`src/rtl/mem_req_queue.sv`:
```
// In-order request queue and sequencer in front of a synchronous memory.
// Commands enter over a valid/ready handshake and sit in a small FIFO.
// One command per cycle is issued as a single-cycle read or write strobe.
// Read data returns through a two-stage pipeline as a one-cycle rsp_valid pulse.
module mem_req_queue #(
  parameter int unsigned ADDR_W = 5,
  parameter int unsigned DATA_W = 8,
  parameter int unsigned DEPTH  = 4
) (
  input  logic              clk,
  input  logic              rst,
  input  logic              req_valid,
  output logic              req_ready,
  input  logic              req_write,
  input  logic [ADDR_W-1:0] req_addr,
  input  logic [DATA_W-1:0] req_data,
  output logic              mem_read,
  output logic              mem_write,
  output logic [ADDR_W-1:0] mem_addr,
  output logic [DATA_W-1:0] mem_data_in,
  input  logic [DATA_W-1:0] mem_data_out,
  output logic              rsp_valid,
  output logic [ADDR_W-1:0] rsp_addr,
  output logic [DATA_W-1:0] rsp_data,
  output logic              busy
);

  localparam int unsigned PtrW = $clog2(DEPTH);
  localparam logic [PtrW:0] FullCount = (PtrW + 1)'(DEPTH);

  logic              fifo_wr_q   [DEPTH];
  logic [ADDR_W-1:0] fifo_addr_q [DEPTH];
  logic [DATA_W-1:0] fifo_data_q [DEPTH];

  logic [PtrW-1:0] wr_ptr_q, wr_ptr_d;
  logic [PtrW-1:0] rd_ptr_q, rd_ptr_d;
  logic [PtrW:0]   count_q, count_d;

  logic              mem_read_q, mem_read_d;
  logic              mem_write_q, mem_write_d;
  logic [ADDR_W-1:0] mem_addr_q, mem_addr_d;
  logic [DATA_W-1:0] mem_data_q, mem_data_d;

  // Stage A: the read strobe delayed by one cycle, aligned with mem_data_out.
  logic              a_valid_q;
  logic [ADDR_W-1:0] a_addr_q;

  logic              rsp_valid_q;
  logic [ADDR_W-1:0] rsp_addr_q;
  logic [DATA_W-1:0] rsp_data_q;

  logic push, pop;

  // Full is judged on the registered count, so a same-cycle pop does not free a slot.
  assign req_ready = (count_q != FullCount);
  assign push      = req_valid && req_ready;
  assign pop       = (count_q != '0);

  // Pointer and occupancy bookkeeping.
  always_comb begin
    wr_ptr_d = wr_ptr_q;
    rd_ptr_d = rd_ptr_q;
    count_d  = count_q;
    if (push) wr_ptr_d = wr_ptr_q + 1'b1;
    if (pop)  rd_ptr_d = rd_ptr_q + 1'b1;
    unique case ({push, pop})
      2'b10:   count_d = count_q + 1'b1;
      2'b01:   count_d = count_q - 1'b1;
      default: count_d = count_q;
    endcase
  end

  // Issue stage: load the head entry; address and data hold when idle.
  always_comb begin
    mem_read_d  = 1'b0;
    mem_write_d = 1'b0;
    mem_addr_d  = mem_addr_q;
    mem_data_d  = mem_data_q;
    if (pop) begin
      mem_write_d = fifo_wr_q[rd_ptr_q];
      mem_read_d  = !fifo_wr_q[rd_ptr_q];
      mem_addr_d  = fifo_addr_q[rd_ptr_q];
      mem_data_d  = fifo_data_q[rd_ptr_q];
    end
  end

  // FIFO storage and pointers.
  always_ff @(posedge clk or posedge rst) begin
    if (rst) begin
      for (int i = 0; i < int'(DEPTH); i++) begin
        fifo_wr_q[i]   <= 1'b0;
        fifo_addr_q[i] <= '0;
        fifo_data_q[i] <= '0;
      end
      wr_ptr_q <= '0;
      rd_ptr_q <= '0;
      count_q  <= '0;
    end else begin
      if (push) begin
        fifo_wr_q[wr_ptr_q]   <= req_write;
        fifo_addr_q[wr_ptr_q] <= req_addr;
        fifo_data_q[wr_ptr_q] <= req_data;
      end
      wr_ptr_q <= wr_ptr_d;
      rd_ptr_q <= rd_ptr_d;
      count_q  <= count_d;
    end
  end

  // Issue registers driving the memory port.
  always_ff @(posedge clk or posedge rst) begin
    if (rst) begin
      mem_read_q  <= 1'b0;
      mem_write_q <= 1'b0;
      mem_addr_q  <= '0;
      mem_data_q  <= '0;
    end else begin
      mem_read_q  <= mem_read_d;
      mem_write_q <= mem_write_d;
      mem_addr_q  <= mem_addr_d;
      mem_data_q  <= mem_data_d;
    end
  end

  // Read return pipeline: stage A tracks the strobe, then data is captured into the response.
  always_ff @(posedge clk or posedge rst) begin
    if (rst) begin
      a_valid_q   <= 1'b0;
      a_addr_q    <= '0;
      rsp_valid_q <= 1'b0;
      rsp_addr_q  <= '0;
      rsp_data_q  <= '0;
    end else begin
      a_valid_q   <= mem_read_q;
      a_addr_q    <= mem_addr_q;
      rsp_valid_q <= a_valid_q;
      if (a_valid_q) begin
        rsp_addr_q <= a_addr_q;
        rsp_data_q <= mem_data_out;
      end
    end
  end

  assign mem_read    = mem_read_q;
  assign mem_write   = mem_write_q;
  assign mem_addr    = mem_addr_q;
  assign mem_data_in = mem_data_q;
  assign rsp_valid   = rsp_valid_q;
  assign rsp_addr    = rsp_addr_q;
  assign rsp_data    = rsp_data_q;
  assign busy        = pop || mem_read_q || mem_write_q || a_valid_q || rsp_valid_q;

endmodule

```
`config.mk`:
```
export PLATFORM = asap7
export DESIGN_NAME = mem_req_queue
export DESIGN_NICKNAME = d
export VERILOG_FILES = /design/src/rtl/mem_req_queue.sv
export SDC_FILE = /design/constraint.sdc
export NUM_CORES = 1
export LEC_CHECK = 0
export ABC_AREA = 1
export BUFFER_PORTS_ARGS = -buffer_cell BUFx2_ASAP7_75t_R
export CAP_MARGIN = 20
export CORE_MARGIN = 3
export CORE_UTILIZATION = 35
export CORNER = BC
export DETAILED_ROUTE_END_ITERATION = 10
export SYNTH_ARGS = -nofsm -noshare
export SYNTH_HDL_FRONTEND = slang
export SYNTH_SLANG_ARGS = --single-unit
```
`constraint.sdc`:
```
# times in ps, capacitances in fF
create_clock -name clk -period 360 [get_ports clk]
set_clock_uncertainty 5 [all_clocks]
set_input_delay 72 -clock clk [delete_from_list [all_inputs] [get_ports clk]]
set_output_delay 72 -clock clk [all_outputs]
set_load 3 [all_outputs]
```
# After elaboration in Yosys (flattened, before gate mapping)

Cells that the tools add are included.

Bits in registers: 98
Latch bits: 0
Memory bits (writable): 0
Memory bits (read-only): 0
Input port bits: 25
Output and inout bits: 31
Word-level logic and storage cells: 66
Memories: 0

$add $sub $neg: 4
Multiply operators: 0
Div/mod/pow operators: 0
Magnitude comparators: 3
Equality and inequality tests: 3
Shift-type cells: 0
Mux-type cells: 21
Bitwise gates (word level): 2
Reductions and logical operators: 9

Operators with widths:

| cell                | number |
|---|---|
| $bwmux 32           | 1 |
| $mux 8              | 3 |
| $bwmux 20           | 1 |
| $bmux 8 s2          | 1 |
| $demux 8 s2         | 1 |
| $mux 5              | 3 |
| $bmux 5 s2          | 1 |
| $demux 5 s2         | 1 |
| $ge 3x3->1 const B  | 2 |
| $not 2->3           | 2 |
| $pmux 3 s2          | 1 |
| $mux 1              | 5 |
| $add 2x1->2 const B | 2 |
| $bwmux 4            | 1 |
| $logic_or 1x1->1    | 4 |
| $add 3x1->3 const B | 1 |
| $lt 3x1->1 const B  | 1 |
| $ne 3x3->1 const B  | 1 |
| $reduce_bool 3->1   | 1 |
| $sub 3x1->3 const B | 1 |
| $bmux 1 s2          | 1 |
| $demux 1 s2         | 1 |
| $eq 2x1->1 const B  | 1 |
| $eq 2x2->1 const B  | 1 |
| other kinds (3)     | 4 |

# Depth between registers and ports, before layout

Gate-level depths: netlist of the first run.

Depth in word-level cells: 6
Gate-level depth with buffers: 6
Mapped depth without buffers: 5

# Least setup slack after synthesis of the first run

OpenSTA, ideal clock, no wires.

Path kind: register to output
Start: reg count_q[0]
End: out busy
Arrival time: 142.2 ps
Data required time: 283.0 ps
Slack: 140.8 ps
Stages on the path, launching flop included: 4
Buffers on the path: 0
Cell sequence: DFFASRHQNx1 NAND2x2 NOR2x1 NAND2x1

Longest elaborated chain between the ends: 5

RTL lines:

| what                           | line | text |
|---|---|---|
| start, declared                | 37   | `logic [PtrW:0] count_q, count_d;` |
| start signal, assigned         | 106  | `count_q <= count_d;` |
| $reduce_bool 3->1              | 57   | `assign pop = (count_q != '0);` |
| $logic_or 1x1->1 (4 in series) | 151  | `assign busy = pop \|\| mem_read_q \|\| mem_write_q \|\| a_valid_q \|\| rsp_valid_q;` |
| end, declared                  | 25   | `output logic busy` |

No other way between the ends.

# Worst setup path after layout of the first run

Same ends and word-level chain as after synthesis.

==> flow_metrics.env, run 1 <==
export IMPL_cp_required_ps=283
export IMPL_setup_violations_final=0
export IMPL_cts_buffer_depth=2
export IMPL_grt_pass1_wl_um=2450
export IMPL_totalWireLength_um=1530
export IMPL_hp_start="mem_data_out[2]"
export IMPL_core_sq_um=209
export IMPL_grt_start_max_net_pins=76
export IMPL_crit_type="flop to primary output"
export IMPL_final_antenna_net_count=0
export IMPL_syn_to_final_growth_pct=15.7
export IMPL_rsz0062_at_grt="no"
export IMPL_die_x_um=20.6
export IMPL_htree_levels=3
export IMPL_track_usage=0.0445
export IMPL_final_cell_mix="OAI21x1, INVx1, DFFASRHQNx1, TIEHIx1, BUFx2"
export IMPL_fin_ws_ps=28.3
export IMPL_synthCells=517
export IMPL_r2r_end="wr_ptr_q[0]"
export IMPL_cp_end_kind="primary output"
export IMPL_via_per_inst=6.10
export IMPL_gp_congestion=0.525
export IMPL_syn_avg_cell_area_sq_um=0.145
export IMPL_cts_buffers=9
export IMPL_io_pins=56
export IMPL_drt_pre_antenna_iters=3
export IMPL_fmax_mhz=3010
export IMPL_grt_pass1_vias=4494
export IMPL_initial_utilization=0.359
export IMPL_reg2reg_depth=4
export IMPL_dp_hpwl_um=1090
export IMPL_multi_input_area_sq_um=30.4
export IMPL_cts_repair_resized=0
export IMPL_cp_max_fo=16
export IMPL_synth_top_area_frac=0.496
export IMPL_clkLatencyLatePin_ps=51
export IMPL_placed_area_sq_um=84.3
export IMPL_vias=4675
export IMPL_relSlewSlack=0.386
export IMPL_regToRegSetupSlack_ps=102
export IMPL_ys_seq_elements=98
export IMPL_synthDistinctLibCells=21
export IMPL_arrival_ps=255
export IMPL_outcome="finished, final reports clean"
export IMPL_rows=53
export IMPL_postCtsSetupBuffers=0
export IMPL_synth_seq_area_share=0.496
export IMPL_dieArea_sq_um=426
export IMPL_holdPathEnd="rsp_data[2]"
export IMPL_ir_worst_vdd_uv=5300
export IMPL_min_period_ps=332
export IMPL_fin_util=0.416
export IMPL_ff_latch_area_sq_um=37.1
export IMPL_period_share=0.921
export IMPL_final_cell_area_sq_um=86.7
export IMPL_timing_hold_ws_ps=25.9
export IMPL_reg2reg_from="count_q[0]"
export IMPL_leakage_nw=33.3
export IMPL_cts_sinks=98
export IMPL_yosys_area_top_type="DFFASRHQNx1"
export IMPL_grt_overflow=0
export IMPL_powerDensity_nw_per_um2=22800
export IMPL_die_height_um=20.6
export IMPL_cts_tree="done"
export IMPL_synth_area_leaders="DFFASRHQNx1, OAI21x1, INVx1"
export IMPL_drive_gt1_frac=0.127
export IMPL_holdBufCountCts=0
export IMPL_hold_path_class="primary input to flop"
export IMPL_tns_ps=0
export IMPL_port_buffers=55
export IMPL_antenna_cells=0
export IMPL_mostFrequentLayoutCell="OAI21x1"
export IMPL_netlist_area_sq_um=74.9
export IMPL_slew_viol_final=0
export IMPL_finalHoldViolations=0
export IMPL_layout_nets=681
export IMPL_yosys_warnings=1
export IMPL_drtIter0Drc=82
export IMPL_cts_root_buf="BUFx4"
export IMPL_wire_per_inst_um=2.00
export IMPL_place_ws_ps=86.8
export IMPL_critPathLaunchType="flop"
export IMPL_drc=0
export IMPL_cts_clk_slew_worst_paths_ps=23
export IMPL_holdPathStages=2
export IMPL_worst_pin_slew_ps=197
export IMPL_n_fill_cell=1030
export IMPL_drv_cap=0
## through the flow
stage | cells | total power, mW
2_1_floorplan | 614 | 1.61
6_report | 767 | 1.98
4_1_cts | 767 | 2.00
3_5_place_dp | 751 | 1.75
3_3_place_gp | 751 | 1.74
5_1_grt | 767 | 2.07
## where the power goes
group / switching [mW] / internal, mW / total [mW]
clock: 0.157 / 0.0936 / 0.251
combinational: 0.632 / 0.335 / 0.968
sequential: 0.116 / 0.646 / 0.761
## routing by layer
metal,GRT usage,vias up,routed length (um)
M5,0.0144,0,42
M1,-,1787,-
M3,0.0818,187,703
M2,0.107,2667,662
M4,0.0142,34,124
M7,0,-,0
M6,0,0,0
## cells by family after synthesis
logic type / synth area share
xor gates and xnor gates: 0.00642
buffers and inverters: 0.0979
and+or+nand+nor: 0.140
other: 0.000584
AOI/OAI and AO/OA: 0.259
DFF: 0.496
## synthesized netlist by cell type
master	count
TIEHIx1	1
NAND3x2	1
OAI21x1	127
NOR2x1	31
AOI21x1	18
AND2x2	3
NAND3x1	6
NAND2x2	1
AO21x1	27
INVx2	1
DFFASRHQNx1	98
BUFx4f	2
NAND2x1	47
XOR2x2	3
INVx1	112
AND4x1	1
AO22x1	1
BUFx6f	4
BUFx2	19
NOR3x1	12
BUFx3	2
## area by class of cell
class | instances | share of cell area
timing repair buffer | 58 | 0.0506
multi-input combinational | 278 | 0.351
sequential | 98 | 0.429
inverter | 113 | 0.0573
tie | 98 | 0.0494
clock inverter | 6 | 0.0145
clock buffer | 10 | 0.0133
tap | 106 | 0.0357
## worst max-delay path, cell delays in order (launching register included)
cell	delay [ps]
DFFASRHQNx1	64
NAND2x2	49
NOR2x1	44
NAND2x1	21
BUFx2	20
## worst max-delay path by stage
stage | slack, ps | endpoint | depth (start not counted) | from
after detailed placement | 87 | busy | 4 | count_q[0]
final | 28 | busy | 4 | count_q[0]
after floorplan | 103 | a_addr_q[0] | 1 | rst
after CTS | 28 | busy | 4 | count_q[0]
after global routing | 16 | busy | 4 | count_q[0]
after global placement | 91 | busy | 4 | count_q[0]
## state kept, by name, summed over array words and instances, names as in the netlist, 2 cells and up
name	flops
a_addr_q	5
fifo_data_q	32
mem_addr	5
fifo_addr_q	20
rsp_data	8
fifo_wr_q	4
count_q	3
mem_data_in	8
rd_ptr_q	2
rsp_addr	5
wr_ptr_q	2
No activity file was read; power rests on OpenSTA's default activity.
==> inputs of run 2 (changes only) <==
--- a/config.mk
+++ b/config.mk
@@ -8,7 +8,7 @@
 export ABC_AREA = 1
 export BUFFER_PORTS_ARGS = -buffer_cell BUFx2_ASAP7_75t_R
 export CAP_MARGIN = 20
-export CORE_MARGIN = 3
+export CORE_MARGIN = 1.5
 export CORE_UTILIZATION = 35
 export CORNER = BC
 export DETAILED_ROUTE_END_ITERATION = 10
==> constraint.sdc (replaced) <==
# times in ps, capacitances in fF
create_clock -name clk -period 360 [get_ports clk]
set_clock_uncertainty 5 [all_clocks]
set_input_delay 90 -clock clk [delete_from_list [all_inputs] [get_ports clk]]
set_output_delay 90 -clock clk [all_outputs]
set_load 3 [all_outputs]
==> run 2 against run 1 <==
Against the previous run:
- non-clock buffer count increased by 4
- fmax is 9.3% higher
- cell count rose by 0.52%
- via count increased by 1.1%
- critical path depth did not move
- clock-buffer cell count grew 1
- first-iteration DRC count is 3.7% higher
- critical endpoint is now req_ready
- worst hold slack improved by 6.1 ps
- global-route usage is 1.5 points higher
==> flow_metrics.env, run 2 (synthesized netlist as in run 1, its figures left out) <==
export IMPL_crit_type="flop to primary output"
export IMPL_cts_sinks=98
export IMPL_grt_pass1_vias=4372
export IMPL_powerDensity_nw_per_um2=22800
export IMPL_tns_ps=0
export IMPL_fin_util=0.415
export IMPL_period_share=0.843
export IMPL_totalWireLength_um=1470
export IMPL_largest_reg_flops=32
export IMPL_cp_required_ps=265
export IMPL_reg_largest_list="fifo_data_q: 32 flops, fifo_addr_q: 20 flops"
export IMPL_cts_root_buf="BUFx4"
export IMPL_power_frac_clock=0.123
export IMPL_dp_hpwl_um=1040
export IMPL_vias=4726
export IMPL_timing_hold_ws_ps=32.0
export IMPL_setup_violations_final=0
export IMPL_postCtsSetupBuffers=0
export IMPL_grt_overflow=0
export IMPL_rsz0062_at_grt="no"
export IMPL_p_sw_frac=0.452
export IMPL_mostFrequentLayoutCell="OAI21x1"
export IMPL_relSlewSlack=0.505
export IMPL_drtIter0Drc=85
export IMPL_io_pins=56
export IMPL_power_share_combinational=0.490
export IMPL_hp_start="mem_read"
export IMPL_critPathLaunchType="flop"
export IMPL_p_seq_frac=0.387
export IMPL_cts_repair_resized=0
export IMPL_clkLatencyLatePin_ps=50
export IMPL_ir_worst_vdd_uv=5630
export IMPL_cts_buffers=9
export IMPL_die_height_um=17.6
export IMPL_slew_viol_final=0
export IMPL_core_sq_um=209
export IMPL_cp_end_kind="primary output"
export IMPL_gp_congestion=0.520
export IMPL_power_mw=1.97
export IMPL_cts_clk_slew_worst_paths_ps=22
export IMPL_power_switching_mw=0.890
export IMPL_n_fill_cell=1080
export IMPL_arrival_ps=208
export IMPL_drt_pre_antenna_iters=2
export IMPL_layout_nets=685
export IMPL_grt_pass1_wl_um=2320
export IMPL_min_period_ps=303
export IMPL_syn_to_final_growth_pct=15.4
export IMPL_leakage_nw=33.6
export IMPL_final_antenna_net_count=0
export IMPL_holdBufCountCts=0
export IMPL_outcome="finished, final reports clean"
export IMPL_cp_max_fo=15
export IMPL_port_buffers=55
export IMPL_drc=0
export IMPL_via_per_inst=6.13
export IMPL_worst_pin_slew_ps=158
export IMPL_antenna_cells=0
export IMPL_drive_gt1_frac=0.132
export IMPL_die_x_um=17.6
export IMPL_final_cell_mix="OAI21x1, INVx1, DFFASRHQNx1, TIEHIx1, BUFx2"
export IMPL_grt_start_max_net_pins=72
export IMPL_track_usage=0.0597
export IMPL_wire_per_inst_um=1.90
export IMPL_initial_utilization=0.359
export IMPL_fmax_mhz=3300
export IMPL_rows=53
export IMPL_reg2reg_from="count_q[0]"
export IMPL_htree_levels=3
export IMPL_finalHoldViolations=0
export IMPL_dieArea_sq_um=311
export IMPL_drv_cap=0
export IMPL_setup_worst_path_start="count_q[2]"
export IMPL_cts_tree="done"
export IMPL_cts_buffer_depth=2
export IMPL_largest_register="fifo_data_q"
export IMPL_internal_power_mw=1.08
export IMPL_hold_path_class="flop to flop"
run 2: worst paths after layout:
kind | end | slack, ps | cells past startpoint
min in group asynchronous | rsp_data[5] | 49 | 2
max in group asynchronous | fifo_data_q[24] | 204 | 3
worst min register to register | a_valid_q | 32 | 1
worst max-delay path | req_ready | 57 | 4
worst min-delay path | a_valid_q | 32 | 1
worst max register to register | fifo_addr_q[11] | 94 | 6
run 2: layer usage:
metal  wire length (um)  global-route usage  part of all wire  vias to the layer above
M1                    -                   -                 -                     1795
M3                  721               0.118              0.49                      195
M6                    0                   0                 0                        0
M7                    0                   0                 0                        -
M2                  613               0.142              0.42                     2701
M5                   30              0.0126             0.020                        0
M4                  102              0.0187             0.069                       35
run 2: power by group through the flow:
stage,clock [mW],sequential (mW),combinational (mW)
after floorplan,0,0.759,0.850
after global placement,0,0.774,0.962
after detailed placement,0,0.778,0.973
after CTS,0.248,0.765,0.974
after global routing,0.260,0.774,1.02
final,0.242,0.763,0.966
run 2: final cells by class:
class                      count  area (sq um)  share of cell area
tap                          106          3.09              0.0357
sequential                    98          37.1               0.429
clock buffer                  11          1.33              0.0153
inverter                     113          4.97              0.0575
multi-input combinational    278          30.4               0.351
tie                           98          4.29              0.0496
timing repair buffer          62          4.86              0.0561
clock inverter                 5         0.423             0.00489
run 2: through the flow:
stage | instances | setup slack (ps) | cell area (sq um)
2_1_floorplan | 614 | 85.3 | 79.2
3_3_place_gp | 755 | 112 | 84.8
3_5_place_dp | 755 | 108 | 84.8
4_1_cts | 771 | 54.8 | 86.5
5_1_grt | 771 | 45.3 | 86.5
6_report | 771 | 56.5 | 86.5
run 2: critical path, cell delays in order (launching register included):
cell         delay (ps)
DFFASRHQNx1          61
INVx2                11
BUFx3                32
NAND3x2              27
BUFx2                24
==> inputs of run 3 (changes only) <==
==> constraint.sdc (replaced) <==
# times in ps, capacitances in fF
create_clock -name clk -period 280 [get_ports clk]
set_clock_uncertainty 5 [all_clocks]
set_input_delay 70 -clock clk [delete_from_list [all_inputs] [get_ports clk]]
set_output_delay 70 -clock clk [all_outputs]
set_load 3 [all_outputs]
==> run 3 against run 2 <==
Against the previous run:
- clock power is 37% higher
- critical path depth did not move
- flip-flop and latch count unchanged
- power grew 30%
- via count grew 1.9%
- first-iteration DRC count down 39%
- routed wire length is 1.5% higher
- setup slack worse by 47 ps
- non-clock buffer count up 9
- clock-buffer cell count unchanged
- utilization up 0.62 points
- sequential power grew 29%
- largest power group unchanged
==> flow_metrics.env, run 3 (synthesized netlist as in run 1, its figures left out) <==
export IMPL_crit_type="flop to primary output"
export IMPL_holdBufCountCts=0
export IMPL_cts_repair_resized=0
export IMPL_track_usage=0.0603
export IMPL_hold_path_class="primary input to flop"
export IMPL_cts_tree="done"
export IMPL_leakage_nw=34.6
export IMPL_reg_largest_list="fifo_data_q: 32 flops, fifo_addr_q: 20 flops"
export IMPL_core_sq_um=209
export IMPL_vias=4814
export IMPL_holdPathEnd="rsp_data[1]"
export IMPL_die_x_um=17.6
export IMPL_outcome="finished, final reports clean"
export IMPL_cts_sinks=98
export IMPL_via_per_inst=6.17
export IMPL_place_inst=761
export IMPL_instances_no_fill=780
export IMPL_powerDensity_nw_per_um2=29300
export IMPL_drc=0
export IMPL_regToRegSetupSlack_ps=57
export IMPL_drv_cap=0
export IMPL_use_m4=0.0167
export IMPL_grt_start_max_net_pins=60
export IMPL_holdPathStages=2
export IMPL_grt_overflow=0
export IMPL_htree_levels=3
export IMPL_reg2reg_from="count_q[1]"
export IMPL_hp_start="mem_data_out[1]"
export IMPL_cp_max_fo=7
export IMPL_drt_pre_antenna_iters=3
export IMPL_use_m2=0.150
export IMPL_grt_pass1_wl_um=2340
export IMPL_grt_pass1_vias=4369
export IMPL_critPathLaunchType="flop"
export IMPL_wire_per_inst_um=1.91
export IMPL_postCtsSetupBuffers=0
export IMPL_fmax_mhz=3690
export IMPL_rsz0062_at_grt="no"
export IMPL_final_cell_mix="OAI21x1, INVx1, DFFASRHQNx1, TIEHIx1, BUFx2"
export IMPL_totalWireLength_um=1490
export IMPL_die_height_um=17.6
export IMPL_port_buffers=55
export IMPL_largest_reg_flops=32
export IMPL_cts_buffers=9
export IMPL_antenna_cells=0
export IMPL_slowest_delay_ps=62
export IMPL_drive_gt1_frac=0.144
export IMPL_cts_root_buf="BUFx4"
export IMPL_reg2reg_depth=6
export IMPL_path_delay_family="simple AND/OR/NAND/NOR gates"
export IMPL_r2r_end="fifo_addr_q[5]"
export IMPL_initial_utilization=0.359
export IMPL_clkLatencyLatePin_ps=51
export IMPL_layout_nets=694
export IMPL_cp_end_kind="primary output"
export IMPL_cts_clk_slew_worst_paths_ps=24
export IMPL_min_period_ps=271
export IMPL_cp_required_ps=205
export IMPL_dieArea_sq_um=311
export IMPL_rows=53
export IMPL_drtIter0Drc=52
export IMPL_mostFrequentLayoutCell="OAI21x1"
export IMPL_crit_slowest_cell="DFFASRHQNx1"
export IMPL_arrival_ps=196
export IMPL_grt_use_m3=0.114
export IMPL_period_share=0.967
export IMPL_cp_cell_sequence="NAND2x2 > NOR2x1 > NAND2x1 > BUFx2"
export IMPL_worst_path_buf_inv=1
export IMPL_setup_violations_final=0
export IMPL_final_antenna_net_count=0
export IMPL_gp_congestion=0.523
export IMPL_io_pins=56
export IMPL_top_usage_layer="M2"
export IMPL_ir_worst_vdd_uv=5930
export IMPL_syn_to_final_growth_pct=17.2
export IMPL_tns_ps=0
export IMPL_finalHoldViolations=0
export IMPL_largest_register="fifo_data_q"
export IMPL_slew_viol_final=0
export IMPL_dp_hpwl_um=1060
export IMPL_relSlewSlack=0.522
export IMPL_cts_buffer_depth=2
export IMPL_worst_pin_slew_ps=153
-- run 3: cell count changes in the layout (fill, tap and decap cells not counted), sizes merged --
cell / change
INV: -2
BUF: +9
CKINVDC: +2
-- run 3: area by class of cell --
| type | instances | area [sq um] |
|---|---|---|
| multi-input combinational | 278 | 30.4 |
| timing repair buffer | 71 | 5.64 |
| inverter | 113 | 4.97 |
| clock inverter | 5 | 0.933 |
| sequential | 98 | 37.1 |
| tie | 98 | 4.29 |
| clock buffer | 11 | 1.33 |
| fill | 1076 | 121 |
| tap | 106 | 3.09 |
-- run 3: per-stage QoR --
step | utilization | area [sq um] | power (mW) | setup slack (ps) | hold slack, ps
6_report | 0.421 | 87.8 | 2.57 | 9.16 | 24.2
5_1_grt | 0.421 | 87.8 | 2.68 | 3.21 | 21.2
4_1_cts | 0.420 | 87.5 | 2.59 | 1.60 | 22.7
3_5_place_dp | 0.409 | 85.3 | 2.27 | 59.6 | 32.6
3_3_place_gp | 0.409 | 85.3 | 2.26 | 62.0 | 31.6
2_1_floorplan | - | 79.2 | 2.07 | 25.3 | 37.4
-- run 3: routing by layer --
| layer | vias up | wire length, um |
|---|---|---|
| M3 | 224 | 709 |
| M4 | 30 | 121 |
| M5 | 0 | 31 |
| M2 | 2746 | 628 |
| M1 | 1814 | - |
| M7 | - | 0 |
| M6 | 0 | 0 |
-- run 3: worst max path at each step --
stage	start	end	slack [ps]	cells after the start
final	count_q[1]	busy	9	4
after global routing	count_q[1]	busy	3	4
after CTS	count_q[0]	busy	2	4
after detailed placement	count_q[0]	busy	60	4
after global placement	count_q[0]	busy	62	4
after floorplan	rst	a_addr_q[0]	25	1
-- run 3: power by group --
group / total, mW / switching [mW] / internal, mW
Clock: 0.331 / 0.199 / 0.133
Combinational: 1.26 / 0.815 / 0.445
Sequential: 0.981 / 0.150 / 0.830
Total: 2.57 / 1.16 / 1.41
-- run 3: worst reg2reg max path, delay by kind of cell (launching register included) --
| kind | cells | stage delay (ps) |
|---|---|---|
| AND/OR/NAND/NOR | 1 | 19 |
| buffers and inverters | 2 | 57 |
| flip-flops | 1 | 62 |
| AO/OA/AOI/OAI | 3 | 75 |
